==> src/rtl/icache_tag_ctrl.sv <==
// icache_tag_ctrl: lookup/fill controller for a 16-entry x 24-bit icache tag
// array. It clears the array after reset or on invalidate. It compares tags for
// fetch requests. On a miss it requests a line fill and then writes the new
// tag with its valid bit set.
module icache_tag_ctrl #(
    parameter int ADDR_WIDTH   = 32,
    parameter int INDEX_WIDTH  = 4,
    parameter int OFFSET_WIDTH = 5,
    parameter int TAG_WIDTH    = ADDR_WIDTH - INDEX_WIDTH - OFFSET_WIDTH
) (
    input  logic                   clk,
    input  logic                   rst_n,
    input  logic                   req_valid,
    input  logic [ADDR_WIDTH-1:0]  req_addr,
    output logic                   req_ready,
    output logic                   resp_valid,
    output logic                   resp_hit,
    output logic [INDEX_WIDTH-1:0] resp_index,
    output logic                   fill_req,
    output logic [ADDR_WIDTH-1:0]  fill_addr,
    input  logic                   fill_done,
    input  logic                   invalidate,
    output logic                   tag_csb0,
    output logic                   tag_web0,
    output logic [INDEX_WIDTH-1:0] tag_addr0,
    output logic [TAG_WIDTH:0]     tag_din0,
    input  logic [TAG_WIDTH:0]     tag_dout0
);

    localparam logic [2:0] S_INIT     = 3'd0;
    localparam logic [2:0] S_INIT_END = 3'd1;
    localparam logic [2:0] S_IDLE     = 3'd2;
    localparam logic [2:0] S_LOOKUP   = 3'd3;
    localparam logic [2:0] S_MISS     = 3'd4;
    localparam logic [2:0] S_WRITE    = 3'd5;
    localparam logic [2:0] S_WR_END   = 3'd6;

    logic [2:0]             state_reg;
    logic [INDEX_WIDTH-1:0] cnt_reg;
    logic [TAG_WIDTH-1:0]   tag_reg;
    logic [INDEX_WIDTH-1:0] index_reg;
    logic [ADDR_WIDTH-1:0]  fill_addr_reg;

    logic [INDEX_WIDTH-1:0] req_index;
    logic [TAG_WIDTH-1:0]   req_tag;
    logic                   lookup_hit;
    logic                   offset_unused;

    assign req_index     = req_addr[OFFSET_WIDTH +: INDEX_WIDTH];
    assign req_tag       = req_addr[ADDR_WIDTH-1 -: TAG_WIDTH];
    // The byte offset plays no part in the tag lookup.
    assign offset_unused = ^req_addr[OFFSET_WIDTH-1:0];

    // The array data is valid in LOOKUP because the read was issued from IDLE.
    assign lookup_hit = tag_dout0[TAG_WIDTH] && (tag_dout0[TAG_WIDTH-1:0] == tag_reg);

    // State, sweep counter and latched request fields.
    always_ff @(posedge clk or negedge rst_n) begin
        if (!rst_n) begin
            state_reg     <= S_INIT;
            cnt_reg       <= '0;
            tag_reg       <= '0;
            index_reg     <= '0;
            fill_addr_reg <= '0;
        end else begin
            case (state_reg)
                S_INIT: begin
                    cnt_reg <= cnt_reg + 1'b1;
                    if (cnt_reg == {INDEX_WIDTH{1'b1}}) begin
                        state_reg <= S_INIT_END;
                    end
                end
                S_INIT_END: begin
                    cnt_reg   <= '0;
                    state_reg <= S_IDLE;
                end
                S_IDLE: begin
                    if (invalidate) begin
                        cnt_reg   <= '0;
                        state_reg <= S_INIT;
                    end else if (req_valid) begin
                        tag_reg   <= req_tag;
                        index_reg <= req_index;
                        state_reg <= S_LOOKUP;
                    end
                end
                S_LOOKUP: begin
                    if (lookup_hit) begin
                        state_reg <= S_IDLE;
                    end else begin
                        fill_addr_reg <= {tag_reg, index_reg, {OFFSET_WIDTH{1'b0}}};
                        state_reg     <= S_MISS;
                    end
                end
                S_MISS: begin
                    if (fill_done) begin
                        state_reg <= S_WRITE;
                    end
                end
                S_WRITE:  state_reg <= S_WR_END;
                S_WR_END: state_reg <= S_IDLE;
                default:  state_reg <= S_INIT;
            endcase
        end
    end

    // Array port and handshake outputs decoded from the current state.
    always_comb begin
        tag_csb0   = 1'b1;
        tag_web0   = 1'b1;
        tag_addr0  = '0;
        tag_din0   = '0;
        req_ready  = 1'b0;
        resp_valid = 1'b0;
        resp_hit   = 1'b0;
        fill_req   = 1'b0;
        case (state_reg)
            S_INIT: begin
                tag_csb0  = 1'b0;
                tag_web0  = 1'b0;
                tag_addr0 = cnt_reg;
            end
            S_INIT_END: begin
                // A dummy read clears the write enable that the array latched for the last sweep write.
                tag_csb0 = 1'b0;
            end
            S_IDLE: begin
                req_ready = 1'b1;
                if (!invalidate && req_valid) begin
                    tag_csb0  = 1'b0;
                    tag_addr0 = req_index;
                end
            end
            S_LOOKUP: begin
                resp_valid = lookup_hit;
                resp_hit   = lookup_hit;
            end
            S_MISS: begin
                fill_req = 1'b1;
            end
            S_WRITE: begin
                tag_csb0  = 1'b0;
                tag_web0  = 1'b0;
                tag_addr0 = index_reg;
                tag_din0  = {1'b1, tag_reg};
            end
            S_WR_END: begin
                tag_csb0   = 1'b0;
                tag_addr0  = index_reg;
                resp_valid = 1'b1;
            end
            default: begin
                tag_csb0 = 1'b1;
            end
        endcase
        // Keep the array deselected while reset is held.
        if (!rst_n) begin
            tag_csb0  = 1'b1;
            tag_web0  = 1'b1;
            tag_addr0 = '0;
            tag_din0  = '0;
        end
    end

    assign resp_index = index_reg;
    assign fill_addr  = fill_addr_reg;

endmodule
==> config.mk <==
export PLATFORM = ihp-sg13g2
export DESIGN_NAME = icache_tag_ctrl
export DESIGN_NICKNAME = d
export VERILOG_FILES = /design/src/rtl/icache_tag_ctrl.sv
export SDC_FILE = /design/constraint.sdc
export NUM_CORES = 1
export LEC_CHECK = 0
export ABC_AREA = 1
export BUFFER_PORTS_ARGS = -buffer_cell sg13g2_buf_4
export CORE_ASPECT_RATIO = 0.5
export CORE_MARGIN = 18
export CORE_UTILIZATION = 45
export DETAILED_ROUTE_END_ITERATION = 10
export GPL_TIMING_DRIVEN = 0
export PLACE_DENSITY = 0.7
export RECOVER_POWER = 50
export SLEW_MARGIN = 20
export SYNTH_ARGS = -nofsm -noshare
export SYNTH_HDL_FRONTEND = slang
export SYNTH_SLANG_ARGS = --single-unit
==> constraint.sdc <==
create_clock -name clk -period 1.4 [get_ports clk]
set_input_delay 0.14 -clock clk [delete_from_list [all_inputs] [get_ports clk]]
set_output_delay 0.14 -clock clk [all_outputs]
set_load 0.05 [all_outputs]
[After elaboration in Yosys (flattened, before gate mapping)]
Cells that the tools add are included.
Cells by class
  add/subtract/negate cells: 1
  multipliers: 0
  divide/modulo/power cells: 0
  $lt $le $gt $ge: 0
  equal/unequal tests: 12
  shifts and indexed selects: 0
  mux-type cells: 22
  bitwise gates (word level): 2
  reductions and logical operators: 13
Operators by type and width (count)
  24-bit two-way mux: 2
  4-bit case mux with 3 select lines: 2
  23-bit equality test: 1
  3-bit case mux with 6 select lines: 1
  3-bit two-way mux: 5
  4-bit two-way mux: 3
  3-bit equality test, second input constant: 3
  1-bit two-way mux: 7
  3-bit by 2-bit equality test with 1-bit output, second input constant: 2
  2-bit inequality test, second input constant: 3
  3-bit AND reduction: 2
  2-bit OR reduction: 3
  4-bit by 1-bit adder with 4-bit output, second input constant: 1
  4-bit equality test, second input constant: 1
  1-bit case mux with 2 select lines: 2
  2-bit AND reduction: 2
  4-bit OR reduction: 1
  3-bit by 1-bit equality test with 1-bit output, second input constant: 1
  3-bit zero test: 1
  3-bit inequality test, second input constant: 1
  3-bit nonzero test: 1
  1-bit logical AND: 2
  1-bit NOT: 2
  1-bit zero test: 1
Storage, ports and cells
  flip-flop bits (word level): 61
  latch bits: 0
  RAM bits: 0
  bits in read-only memories: 0
  input port bits: 61
  output and inout bits: 70
  word-level logic and storage cells: 55
  memories: 0

[Longest topological paths before layout]
Gate-level depths: netlist of the first run.
  depth after elaboration: 5
  mapped depth: 12
  mapped depth without buffers: 10

[Least setup slack after synthesis of the first run]
No wires, ideal clock.
  path kind: flip-flop to output port
  from: register state_reg[1]
  to: output tag_addr0[0]
  arrival: 1.417 ns
  required time: 1.260 ns
  path slack: -0.157 ns
  stages on the path, launching flop included: 10
  path buffers: 1
  cells stage by stage: dfrbpq_1 > inv_1 > nor3_2 > nand2_1 > inv_1 > nand2_2 > buf_4 > nor2b_1 > inv_1 > a21oi_1
On the way
  word-level cells in the longest chain between the ends: 4
Ends and longest elaborated chain
  start, declared: RTL line 38  | logic [2:0] state_reg;
  start signal, assigned: RTL line 60  | state_reg <= S_INIT;
  start signal, assigned: RTL line 70  | state_reg <= S_INIT_END;
  start signal, assigned: RTL line 75  | state_reg <= S_IDLE;
  3-bit equality test: RTL line 117  | case (state_reg)
  2-bit OR reduction (no line)
  4-bit case mux with 3 select lines (*): RTL line 117
  4-bit two-way mux (*): RTL line 157  | if (!rst_n) begin
  end, declared: RTL line 25  | output logic [INDEX_WIDTH-1:0] tag_addr0,
Mark *: on every way between the ends. The rest lies on a longest branch, timed or not.

[Worst setup path after layout of the first run]
  from: register tag_reg[22]
  to: output resp_hit
On the way
  word-level cells in the longest chain between the ends: 3
Ends and longest elaborated chain
  start, declared: RTL line 40  | logic [TAG_WIDTH-1:0] tag_reg;
  start signal, assigned: RTL line 82  | tag_reg <= req_tag;
  23-bit equality test: RTL line 55  | assign lookup_hit = tag_dout0[TAG_WIDTH] && (tag_dout0[TAG_WIDTH-1:0] == tag_reg);
  1-bit logical AND: RTL line 55
  1-bit two-way mux: RTL line 117
  end, declared: RTL line 17  | output logic resp_hit,
Every way passes these cells.

==> results of run 1 <==
## critical path, stage by stage, from the launching register on
cell      delay, ns
dfrbpq_2       0.21
inv_2          0.06
nand2_1        0.05
nand2_1        0.07
nor2_1         0.08
nand4_1        0.13
nor2_2         0.10
nand2_2        0.06
nor3_2         0.11
buf_8          0.13
## metrics by stage
step	hold slack, ns	TNS (ns)	area, um2	utilization (%)	setup slack [ns]
3_5_place_dp	0.283	-20.37	8210	62.5	-0.526
3_3_place_gp	0.279	-5.47	8020	61.0	-0.330
2_1_floorplan	0.237	0	6270	-	0.000103
6_report	0.0267	-0.194	10400	79.5	-0.0346
4_1_cts	0.00205	-0.0174	9810	74.6	-0.0171
5_1_grt	0.00491	-3.40	10400	79.5	-0.131
## power breakdown
group / internal, W / switching (W) / total, W
clock network: 0.00171 / 0.000661 / 0.00237
registers: 0.00352 / 0.000516 / 0.00404
logic: 0.00175 / 0.00230 / 0.00405
## path summary, 6_finish.rpt
check,depth (start not counted),slack (ns),start,end
max,9,-0.03,tag_reg[22]$_DFFE_PN0P_,resp_hit
min,3,0.03,req_addr[15],tag_reg[6]$_DFFE_PN0P_
max reg2reg,15,0.01,tag_reg[0]$_DFFE_PN0P_,fill_addr[27]$_DFFE_PN0P_
min reg2reg,2,0.29,fill_addr[10]$_DFFE_PN0P_,fill_addr[10]$_DFFE_PN0P_
max in group asynchronous,5,0.34,rst_n,tag_reg[17]$_DFFE_PN0P_
min in group asynchronous,2,0.26,rst_n,state_reg[2]$_DFFE_PN0P_
## layout by cell type (no fill, tap or decap), drive strengths merged
| cell type | Yosys | final |
|---|---|---|
| nand2b | 6 | 6 |
| mux2 | 5 | 5 |
| and3 | 1 | 1 |
| nand4 | 7 | 7 |
| xor2 | 9 | 9 |
| nor2 | 63 | 63 |
| dfrbpq | 61 | 61 |
| nand3b | 2 | 2 |
| o21ai | 10 | 10 |
| xnor2 | 1 | 1 |
| nor2b | 11 | 11 |
| dlygate4sd3 | 0 | 2 |
| nor3 | 6 | 6 |
| or2 | 1 | 1 |
| buf | 20 | 232 |
| a21o | 4 | 4 |
| nand2 | 111 | 111 |
| a21oi | 29 | 29 |
| and2 | 1 | 1 |
| inv | 52 | 55 |
| a22oi | 8 | 8 |
| nand3 | 30 | 30 |
| tielo | 1 | 5 |
## timing repair
action,in CTS,in global routing
resized for setup,120,81
hold buffers,0,2
setup endpoints to repair,64,76
pin swaps,12,23
setup buffers,28,33
endpoints found under the hold margin,0,2
## cells by family after synthesis
family	after synthesis
DFF	61
and+or+nand+nor	239
other	1
xor gates and xnor gates	10
muxes	5
buffers and inverters	72
AOI/OAI and AO/OA	51
## cell type report
| type | count | area, um2 |
|---|---|---|
| Fill cell | 537 | 2700 |
| Sequential cell | 61 | 3030 |
| Inverter | 52 | 348 |
| Tie cell | 5 | 36.3 |
| Clock inverter | 3 | 16.3 |
| Timing Repair Buffer | 199 | 2950 |
| Multi-Input combinational cell | 305 | 3000 |
| Buffer | 18 | 314 |
| Clock buffer | 17 | 749 |
## cell usage after synthesis (all sizes together)
| library cell | n |
|---|---|
| tielo | 1 |
| nor3 | 6 |
| nand2b | 6 |
| buf | 20 |
| a22oi | 8 |
| mux2 | 5 |
| dfrbpq | 61 |
| o21ai | 10 |
| nor2 | 63 |
| and2 | 1 |
| nand2 | 111 |
| nand3 | 30 |
| nor2b | 11 |
| or2 | 1 |
| inv | 52 |
| xor2 | 9 |
| nand4 | 7 |
| a21oi | 29 |
| a21o | 4 |
| and3 | 1 |
| xnor2 | 1 |
| nand3b | 2 |
## metal layers
layer	wire [um]	part of all wire, %
Metal5	34	0.17
Metal3	8260	42
Metal4	944	4.8
Metal2	10300	53
==> flow_metrics.env, run 1 <==
export IMPL_grt_max_degree=17
export IMPL_required_ns=1.26
export IMPL_grt_use_metal2_pct=26.1
export IMPL_grt_pass1_vias=3795
export IMPL_synthCells=439
export IMPL_yosysTopAreaCell="dfrbpq_1"
export IMPL_placed_cells=590
export IMPL_hp_class="primary input to register"
export IMPL_fin_skew_ns=0.00863
export IMPL_synthDominantCellAreaShare_pct=48.1
export IMPL_setup_viol=16
export IMPL_antenna_found_initial=0
export IMPL_hold_viol=0
export IMPL_power_leakage_nw=283
export IMPL_synth_cell_type_count=29
export IMPL_p_per_area_nw_per_um2=1000
export IMPL_drc=0
export IMPL_taps=0
export IMPL_setup_slack_ns=-0.0346
export IMPL_ant_nets=0
export IMPL_die_w_um=202
export IMPL_period_share_pct=102
export IMPL_overflow=0
export IMPL_drive_gt1_share_pct=48.8
export IMPL_fin_nets=720
export IMPL_use_metal3_pct=16.7
export IMPL_cp_arrival_ns=1.29
export IMPL_max_freq_mhz=697
export IMPL_critPathMaxFanout=4
export IMPL_cap_viol_max_count=0
export IMPL_die_area_um2=24100
export IMPL_finalCriticalPeriod_ns=1.43
export IMPL_use_metal4_pct=0.346
export IMPL_io_buffer_count=120
export IMPL_start_util_pct=47.2
export IMPL_rsz0062_at_grt="yes"
export IMPL_drt_iter0_drc=210
export IMPL_coreArea_um2=13100
export IMPL_clkLatencyLatePin_ns=0.29
export IMPL_fp_row_count=21
export IMPL_cts_tree="built"
export IMPL_largest_reg_flops=27
export IMPL_htree_num_levels=4
export IMPL_yosysWarningCount=1
export IMPL_place_gp_congestion=0.513
export IMPL_finalWirelength_um=19500
export IMPL_dr_pass1_iters=4
export IMPL_slew_headroom_pct=89.8
export IMPL_die_y_um=119
export IMPL_drv_fanout=1
export IMPL_outcome="finished, violations left"
export IMPL_synthSimpleGateAreaFrac_pct=31.9
export IMPL_grt_usage_pct=10.5
export IMPL_clk_pin_slew_ns=0.03
export IMPL_via_count=3733
export IMPL_synth_mux_area_share_pct=1.46
export IMPL_worstMarginPinSlew_ns=0.256
export IMPL_end_kind="output port"
export IMPL_worstSetupPathType="register to output port"
export IMPL_maxSlewViolCount=0
export IMPL_hpwlAfterDp_um=13800
export IMPL_ys_seq_area_share_pct=48.1
export IMPL_antennaDiodeCount=0
export IMPL_grt_most_used_layer="Metal2"
export IMPL_cts_root_buf="buf_8"
export IMPL_cts_made_buffers=17
export IMPL_vias_per_cell=5.66
export IMPL_area_delta_synth_final_pct=68.3
export IMPL_synth_seq_cells=61
export IMPL_grt_pass1_wl_um=27800
export IMPL_critPathLaunchType="register"
export IMPL_violations="max-fanout violations, negative setup slack"
export IMPL_synth_compound_area_share_pct=7.92
export IMPL_clock_path_buffers=2
export IMPL_finalNonFillerCells=660
export IMPL_finalPower_w=0.0105
export IMPL_wl_per_cell_um=29.6
export IMPL_ioPinCount=131
export IMPL_cts_sinks=61
export IMPL_synth_xor_xnor_area_share_pct=2.34
export IMPL_synth_comb_area_leader="simple AND/OR/NAND/NOR gates"
export IMPL_syn_area_per_cell_um2=14.1
export IMPL_syn_area_um2=6210
export IMPL_peakVddDrop_v=0.0176
export IMPL_ys_top_cells_by_area="dfrbpq_1, nand2_1, nor2_1, nand3_1, a21oi_1"
Note: power is estimated with default switching activity, not from simulation.
==> run 2: changes to the inputs <==
--- a/config.mk
+++ b/config.mk
@@ -9,11 +9,12 @@
 export BUFFER_PORTS_ARGS = -buffer_cell sg13g2_buf_4
 export CORE_ASPECT_RATIO = 0.5
 export CORE_MARGIN = 18
-export CORE_UTILIZATION = 45
+export CORE_UTILIZATION = 52
 export DETAILED_ROUTE_END_ITERATION = 10
 export GPL_TIMING_DRIVEN = 0
-export PLACE_DENSITY = 0.7
+export PLACE_DENSITY = 0.8
 export RECOVER_POWER = 50
+export SKIP_CTS_REPAIR_TIMING = 1
 export SLEW_MARGIN = 20
 export SYNTH_ARGS = -nofsm -noshare
 export SYNTH_HDL_FRONTEND = slang
==> run 2 against run 1 <==
Effect of this change: the run still ends with max-fanout violations, negative setup slack unresolved; critical path type unchanged; flip-flop and latch count unchanged; sequential power about the same; setup slack worse by 0.15 ns; design area down 2.1%; final cell count down 1.7%; clock skew about the same; register-to-register slack worse by 0.06 ns; critical path depth unchanged; via count up 5.8%.
==> flow_metrics.env, run 2 (same netlist as run 1, synthesis figures left out) <==
export IMPL_outcome="finished, violations left"
export IMPL_violations="max-fanout violations, negative setup slack"
export IMPL_pwr_share_clk_pct=22.9
export IMPL_setup_tns_final_ns=-0.600
export IMPL_worstMarginPinSlew_ns=0.252
export IMPL_power_leakage_nw=221
export IMPL_critPathMaxFanout=4
export IMPL_path_depth=9
export IMPL_setup_slack_ns=-0.187
export IMPL_hpwlAfterDp_um=13600
export IMPL_io_buffer_count=120
export IMPL_path_buf_inv=2
export IMPL_clock_path_buffers=2
export IMPL_hold_viol=0
export IMPL_worstReg2RegStart="tag_reg[20]$_DFFE_PN0P_"
export IMPL_ioPinCount=131
export IMPL_crit_reg2reg_capture="fill_addr[9]$_DFFE_PN0P_"
export IMPL_end_kind="output port"
export IMPL_grt_pass1_vias=3468
export IMPL_finalCriticalPeriod_ns=1.59
export IMPL_clk_pin_slew_ns=0.03
export IMPL_drt_iter0_drc=373
export IMPL_post_place_ws_ns=-0.668
export IMPL_via_count=3949
export IMPL_cp_startpoint="tag_reg[22]$_DFFE_PN0P_"
export IMPL_taps=0
export IMPL_crit_end="resp_hit"
export IMPL_final_cell_mix="buf_4, nand2_1, buf_1, nand2_2, nor2_1"
export IMPL_wl_metal4_um=1610
export IMPL_fin_skew_ns=0.00849
export IMPL_die_area_um2=21600
export IMPL_period_share_pct=113
export IMPL_hp_class="primary input to register"
export IMPL_cts_tree="built"
export IMPL_slew_headroom_pct=90.0
export IMPL_critPathMaxStageDelay_ns=0.21
export IMPL_finalNonFillerCells=649
export IMPL_critPathTopFamily="simple AND/OR/NAND/NOR gates"
export IMPL_die_w_um=191
export IMPL_grt_pass1_wl_um=25200
export IMPL_required_ns=1.26
export IMPL_worstSetupPathType="register to output port"
export IMPL_finalWirelength_um=20400
export IMPL_antennaDiodeCount=0
export IMPL_critPathLaunchType="register"
export IMPL_cts_root_buf="buf_8"
export IMPL_power_switching_w=0.00352
export IMPL_largest_reg_flops=27
export IMPL_rsz0062_at_grt="yes"
export IMPL_area_delta_synth_final_pct=64.8
export IMPL_place_gp_congestion=0.539
export IMPL_dr_pass1_iters=5
export IMPL_cap_viol_max_count=0
export IMPL_wl_per_cell_um=31.4
export IMPL_p_int_w=0.00693
export IMPL_swShare_pct=33.7
export IMPL_worstPathCellList="inv_2, nand2_1, nand2_1, nor2_1, nand4_1, nor2_1, nand2_1, nor3_2, buf_8"
export IMPL_maxSlewViolCount=0
export IMPL_fp_row_count=20
export IMPL_setup_viol=25
export IMPL_metal2_length_um=10700
export IMPL_p_comb_share_pct=38.1
export IMPL_p_per_area_nw_per_um2=1020
export IMPL_reg2regPathDepth=15
export IMPL_cts_sinks=61
export IMPL_placed_cells=590
export IMPL_clkLatencyLatePin_ns=0.30
export IMPL_hold_ws_ns=0.0269
export IMPL_drc=0
export IMPL_peakVddDrop_v=0.0173
export IMPL_die_y_um=113
export IMPL_ant_nets=0
export IMPL_vias_per_cell=6.08
export IMPL_grt_max_degree=17
export IMPL_overflow=0
export IMPL_max_freq_mhz=630
export IMPL_wl_metal3_um=7940
export IMPL_grt_usage_pct=10.7
export IMPL_htree_num_levels=4
export IMPL_drive_gt1_share_pct=45.3
export IMPL_cts_made_buffers=17
export IMPL_rrSetupSlack_ns=-0.05
export IMPL_crit_top_cell="nand2_1"
export IMPL_start_util_pct=53.3
export IMPL_fin_nets=709
export IMPL_antenna_found_initial=0
export IMPL_final_common_cell="buf_4"
export IMPL_seq_power_share_pct=39.0
export IMPL_coreArea_um2=11600
export IMPL_drv_fanout=1
export IMPL_critical_path_slowest_cell="dfrbpq_2"
export IMPL_cp_arrival_ns=1.45
## run 2: cell count changes in the layout (fill, tap and decap cells not counted), sizes merged
cell	change
dlygate4sd3	-2
buf	-9
## run 2: cell type report
class | count | area [um2]
plain buffers | 20 | 314
clock buffers | 17 | 749
clock inverters | 3 | 16.3
fillers | 351 | 1420
inverters | 52 | 347
multi-input cells | 305 | 2900
flip-flops and latches | 61 | 3040
tie cells | 5 | 36.3
repair buffers | 186 | 2830
## run 2: per-layer routing
layer | track usage [%] | part of all wire [%]
Metal2 | 28.6 | 52
Metal3 | 16.0 | 39
Metal4 | 0.0870 | 7.9
Metal5 | 0 | 0.64
## run 2: how the worst min path moves through the flow
stage                              from                  endpoint  slack [ns]  cells after the start
6_report                   req_addr[18]    tag_reg[9]$_DFFE_PN0P_        0.03                      3
5_1_grt                    req_addr[26]   tag_reg[17]$_DFFE_PN0P_       0.001                      3
4_1_cts                    req_addr[18]    tag_reg[9]$_DFFE_PN0P_       0.004                      3
3_5_place_dp   fill_addr[6]$_DFFE_PN0P_  fill_addr[6]$_DFFE_PN0P_        0.28                      2
3_3_place_gp   fill_addr[5]$_DFFE_PN0P_  fill_addr[5]$_DFFE_PN0P_        0.28                      2
2_1_floorplan                     rst_n    cnt_reg[0]$_DFFE_PN0P_        0.24                      0
## run 2: through the flow
| stage | area [um2] | power (W) | util (%) |
|---|---|---|---|
| 2_1_floorplan | 6270 | 0.00594 | - |
| 3_3_place_gp | 8020 | 0.00708 | 68.8 |
| 3_5_place_dp | 8210 | 0.00721 | 70.5 |
| 4_1_cts | 8980 | 0.00961 | 77.1 |
| 5_1_grt | 10200 | 0.0108 | 87.8 |
| 6_report | 10200 | 0.0104 | 87.8 |
## run 2: worst min-delay path: stages
cell and delay, ns:
buf_4 0.06, nor2_1 0.06, a21oi_1 0.03
## run 2: power by group through the flow
stage | combinational (W) | clock, W | sequential, W
2_1_floorplan | 0.00145 | 0 | 0.00449
3_3_place_gp | 0.00314 | 0 | 0.00393
3_5_place_dp | 0.00326 | 0 | 0.00396
4_1_cts | 0.00327 | 0.00238 | 0.00396
5_1_grt | 0.00421 | 0.00251 | 0.00413
6_report | 0.00398 | 0.00239 | 0.00407
==> run 3: changes to the inputs <==
--- a/config.mk
+++ b/config.mk
@@ -7,13 +7,14 @@
 export LEC_CHECK = 0
 export ABC_AREA = 1
 export BUFFER_PORTS_ARGS = -buffer_cell sg13g2_buf_4
-export CORE_ASPECT_RATIO = 0.5
+export CORE_ASPECT_RATIO = 0.7
 export CORE_MARGIN = 18
-export CORE_UTILIZATION = 52
+export CORE_UTILIZATION = 40
 export DETAILED_ROUTE_END_ITERATION = 10
 export GPL_TIMING_DRIVEN = 0
-export PLACE_DENSITY = 0.8
+export PLACE_DENSITY = 0.63
 export RECOVER_POWER = 50
+export SETUP_SLACK_MARGIN = 0.4
 export SKIP_CTS_REPAIR_TIMING = 1
 export SLEW_MARGIN = 20
 export SYNTH_ARGS = -nofsm -noshare
==> run 3 against run 2 <==
Effect of this change: the run still ends with max-fanout violations, negative setup slack unresolved; largest cell class unchanged; setup slack improved by 0.098 ns; core utilization fell by 16 points; highest routed layer unchanged; non-clock buffer count rose by 13.
==> flow_metrics.env, run 3 (same netlist as run 1, synthesis figures left out) <==
export IMPL_min_delay_path_depth=3
export IMPL_regArea_um2=3030
export IMPL_fin_nets=722
export IMPL_grt_pass1_vias=3740
export IMPL_die_area_um2=25900
export IMPL_clock_path_buffers=2
export IMPL_start_util_pct=41.0
export IMPL_drc=0
export IMPL_fin_util_pct=71.5
export IMPL_multi_input_area_um2=3060
export IMPL_post_place_ws_ns=-0.658
export IMPL_drv_fanout=1
export IMPL_cap_viol_max_count=0
export IMPL_die_y_um=140
export IMPL_critPathTopFamily="buffers and inverters"
export IMPL_grt_usage_pct=9.49
export IMPL_worstMarginPinSlew_ns=0.269
export IMPL_cp_arrival_ns=1.35
export IMPL_fp_row_count=27
export IMPL_critPathLaunchType="register"
export IMPL_via_count=3583
export IMPL_vias_per_cell=5.32
export IMPL_finalCriticalPeriod_ns=1.49
export IMPL_clk_pin_slew_ns=0.03
export IMPL_cts_sinks=61
export IMPL_place_gp_congestion=0.548
export IMPL_worstPathCellList="inv_4, nor3_2, nand2_2, inv_4, nand2_2, buf_8, buf_16, nor2b_2, inv_2, a21oi_2, buf_8"
export IMPL_critPathMaxFanout=5
export IMPL_setup_slack_ns=-0.0893
export IMPL_fin_skew_ns=0.00793
export IMPL_hpwlAfterDp_um=14500
export IMPL_outcome="finished, violations left"
export IMPL_ioPinCount=131
export IMPL_cts_tree="built"
export IMPL_wl_per_cell_um=28.3
export IMPL_hold_start="req_addr[9]"
export IMPL_power_leakage_nw=395
export IMPL_critical_path_slowest_cell="dfrbpq_2"
export IMPL_slew_headroom_pct=89.3
export IMPL_maxSlewViolCount=0
export IMPL_final_cell_mix="buf_4, buf_1, nand2_2, nand2_1, buf_8"
export IMPL_max_freq_mhz=671
export IMPL_drive_gt1_share_pct=51.3
export IMPL_die_w_um=185
export IMPL_worstSetupPathType="register to output port"
export IMPL_io_buffer_count=120
export IMPL_hold_viol=0
export IMPL_ant_nets=0
export IMPL_path_buf_inv=6
export IMPL_coreArea_um2=15100
export IMPL_min_to="tag_reg[0]$_DFFE_PN0P_"
export IMPL_peakVddDrop_v=0.0119
export IMPL_drt_iter0_drc=209
export IMPL_finalWirelength_um=19100
export IMPL_period_share_pct=106
export IMPL_setup_viol=45
export IMPL_grt_max_degree=17
export IMPL_p_per_area_nw_per_um2=988
export IMPL_final_common_cell="buf_4"
export IMPL_nFillCells=672
export IMPL_taps=0
export IMPL_rsz0062_at_grt="yes"
export IMPL_worstReg2RegStart="tag_reg[22]$_DFFE_PN0P_"
export IMPL_hp_class="primary input to register"
export IMPL_rrSetupSlack_ns=-0.03
export IMPL_largest_reg_flops=27
export IMPL_antennaDiodeCount=0
export IMPL_antenna_found_initial=0
export IMPL_overflow=0
export IMPL_clkLatencyLatePin_ns=0.30
export IMPL_setup_tns_final_ns=-1.01
export IMPL_reg2regPathDepth=15
export IMPL_critPathMaxStageDelay_ns=0.22
export IMPL_grt_pass1_wl_um=26700
export IMPL_cts_made_buffers=17
export IMPL_end_kind="output port"
export IMPL_crit_reg2reg_capture="fill_addr[25]$_DFFE_PN0P_"
export IMPL_htree_num_levels=4
export IMPL_required_ns=1.26
export IMPL_violations="max-fanout violations, negative setup slack"
export IMPL_cts_root_buf="buf_8"
export IMPL_area_delta_synth_final_pct=74.5
export IMPL_dr_pass1_iters=4
## run 3: cell types whose count changed in the layout (fill, tap and decap cells not counted), moves of 6 or more
cell     previous run  this run
buf_4              97        91
nor2_1             38        26
buf_1              60        68
buf_2               5        11
nand2_2            38        61
inv_2              23        17
nand2_1            73        50
nor2_2             25        37
buf_8              35        49
## run 3: per-stage QoR
stage	power, W	hold WS, ns	cell area, um2	instances
global route	0.0111	0.00323	10800	674
finish	0.0107	0.0227	10800	674
detailed placement	0.00740	0.281	8440	589
CTS	0.00995	0.00153	9300	621
floorplan	0.00610	0.237	6510	443
global placement	0.00732	0.278	8260	563
## run 3: report_power, final
part / switching, W / total [W] / internal [W]
sequential: 0.000518 / 0.00404 / 0.00352
combinational: 0.00230 / 0.00415 / 0.00184
clock: 0.000705 / 0.00251 / 0.00181
## run 3: worst reg2reg max path: stages, from the launching register on
cell	delay, ns
dfrbpq_2	0.20
buf_8	0.08
xor2_1	0.10
nor2_1	0.07
nand2_1	0.07
nor2_2	0.06
buf_1	0.07
nand3_1	0.08
buf_4	0.11
buf_16	0.08
nand2_2	0.06
buf_8	0.10
buf_16	0.08
buf_16	0.07
nand2_2	0.05
nand2_2	0.03
## run 3: worst max path at each step
| stage | startpoint | endpoint | slack [ns] | cells past startpoint |
|---|---|---|---|---|
| after floorplan | state_reg[1]$_DFFE_PN0P_ | tag_addr0[0] | 0.06 | 9 |
| final | state_reg[1]$_DFFE_PN0P_ | tag_addr0[1] | -0.09 | 11 |
| after detailed placement | rst_n | tag_din0[0] | -0.66 | 11 |
| after global placement | rst_n | tag_din0[0] | -0.18 | 7 |
| after global routing | state_reg[1]$_DFFE_PN0P_ | tag_addr0[1] | -0.17 | 11 |
| after CTS | rst_n | tag_din0[4] | -0.69 | 11 |
## run 3: area by class of cell
class | count | area share [%]
tie cells | 5 | 0.335
flip-flops and latches | 61 | 28.0
plain buffers | 20 | 3.20
repair buffers | 199 | 29.0
clock buffers | 29 | 7.72
clock inverters | 3 | 0.151
inverters | 52 | 3.35
multi-input cells | 305 | 28.2
## run 3: routing by layer
layer	up-vias	part of all wire, %	wire, um	global-route usage, %
Metal4	2	1.5	294	0.0524
Metal1	1890	-	-	-
Metal2	1632	49	9270	20.3
Metal5	-	0.052	10	0
Metal3	59	50	9500	17.8
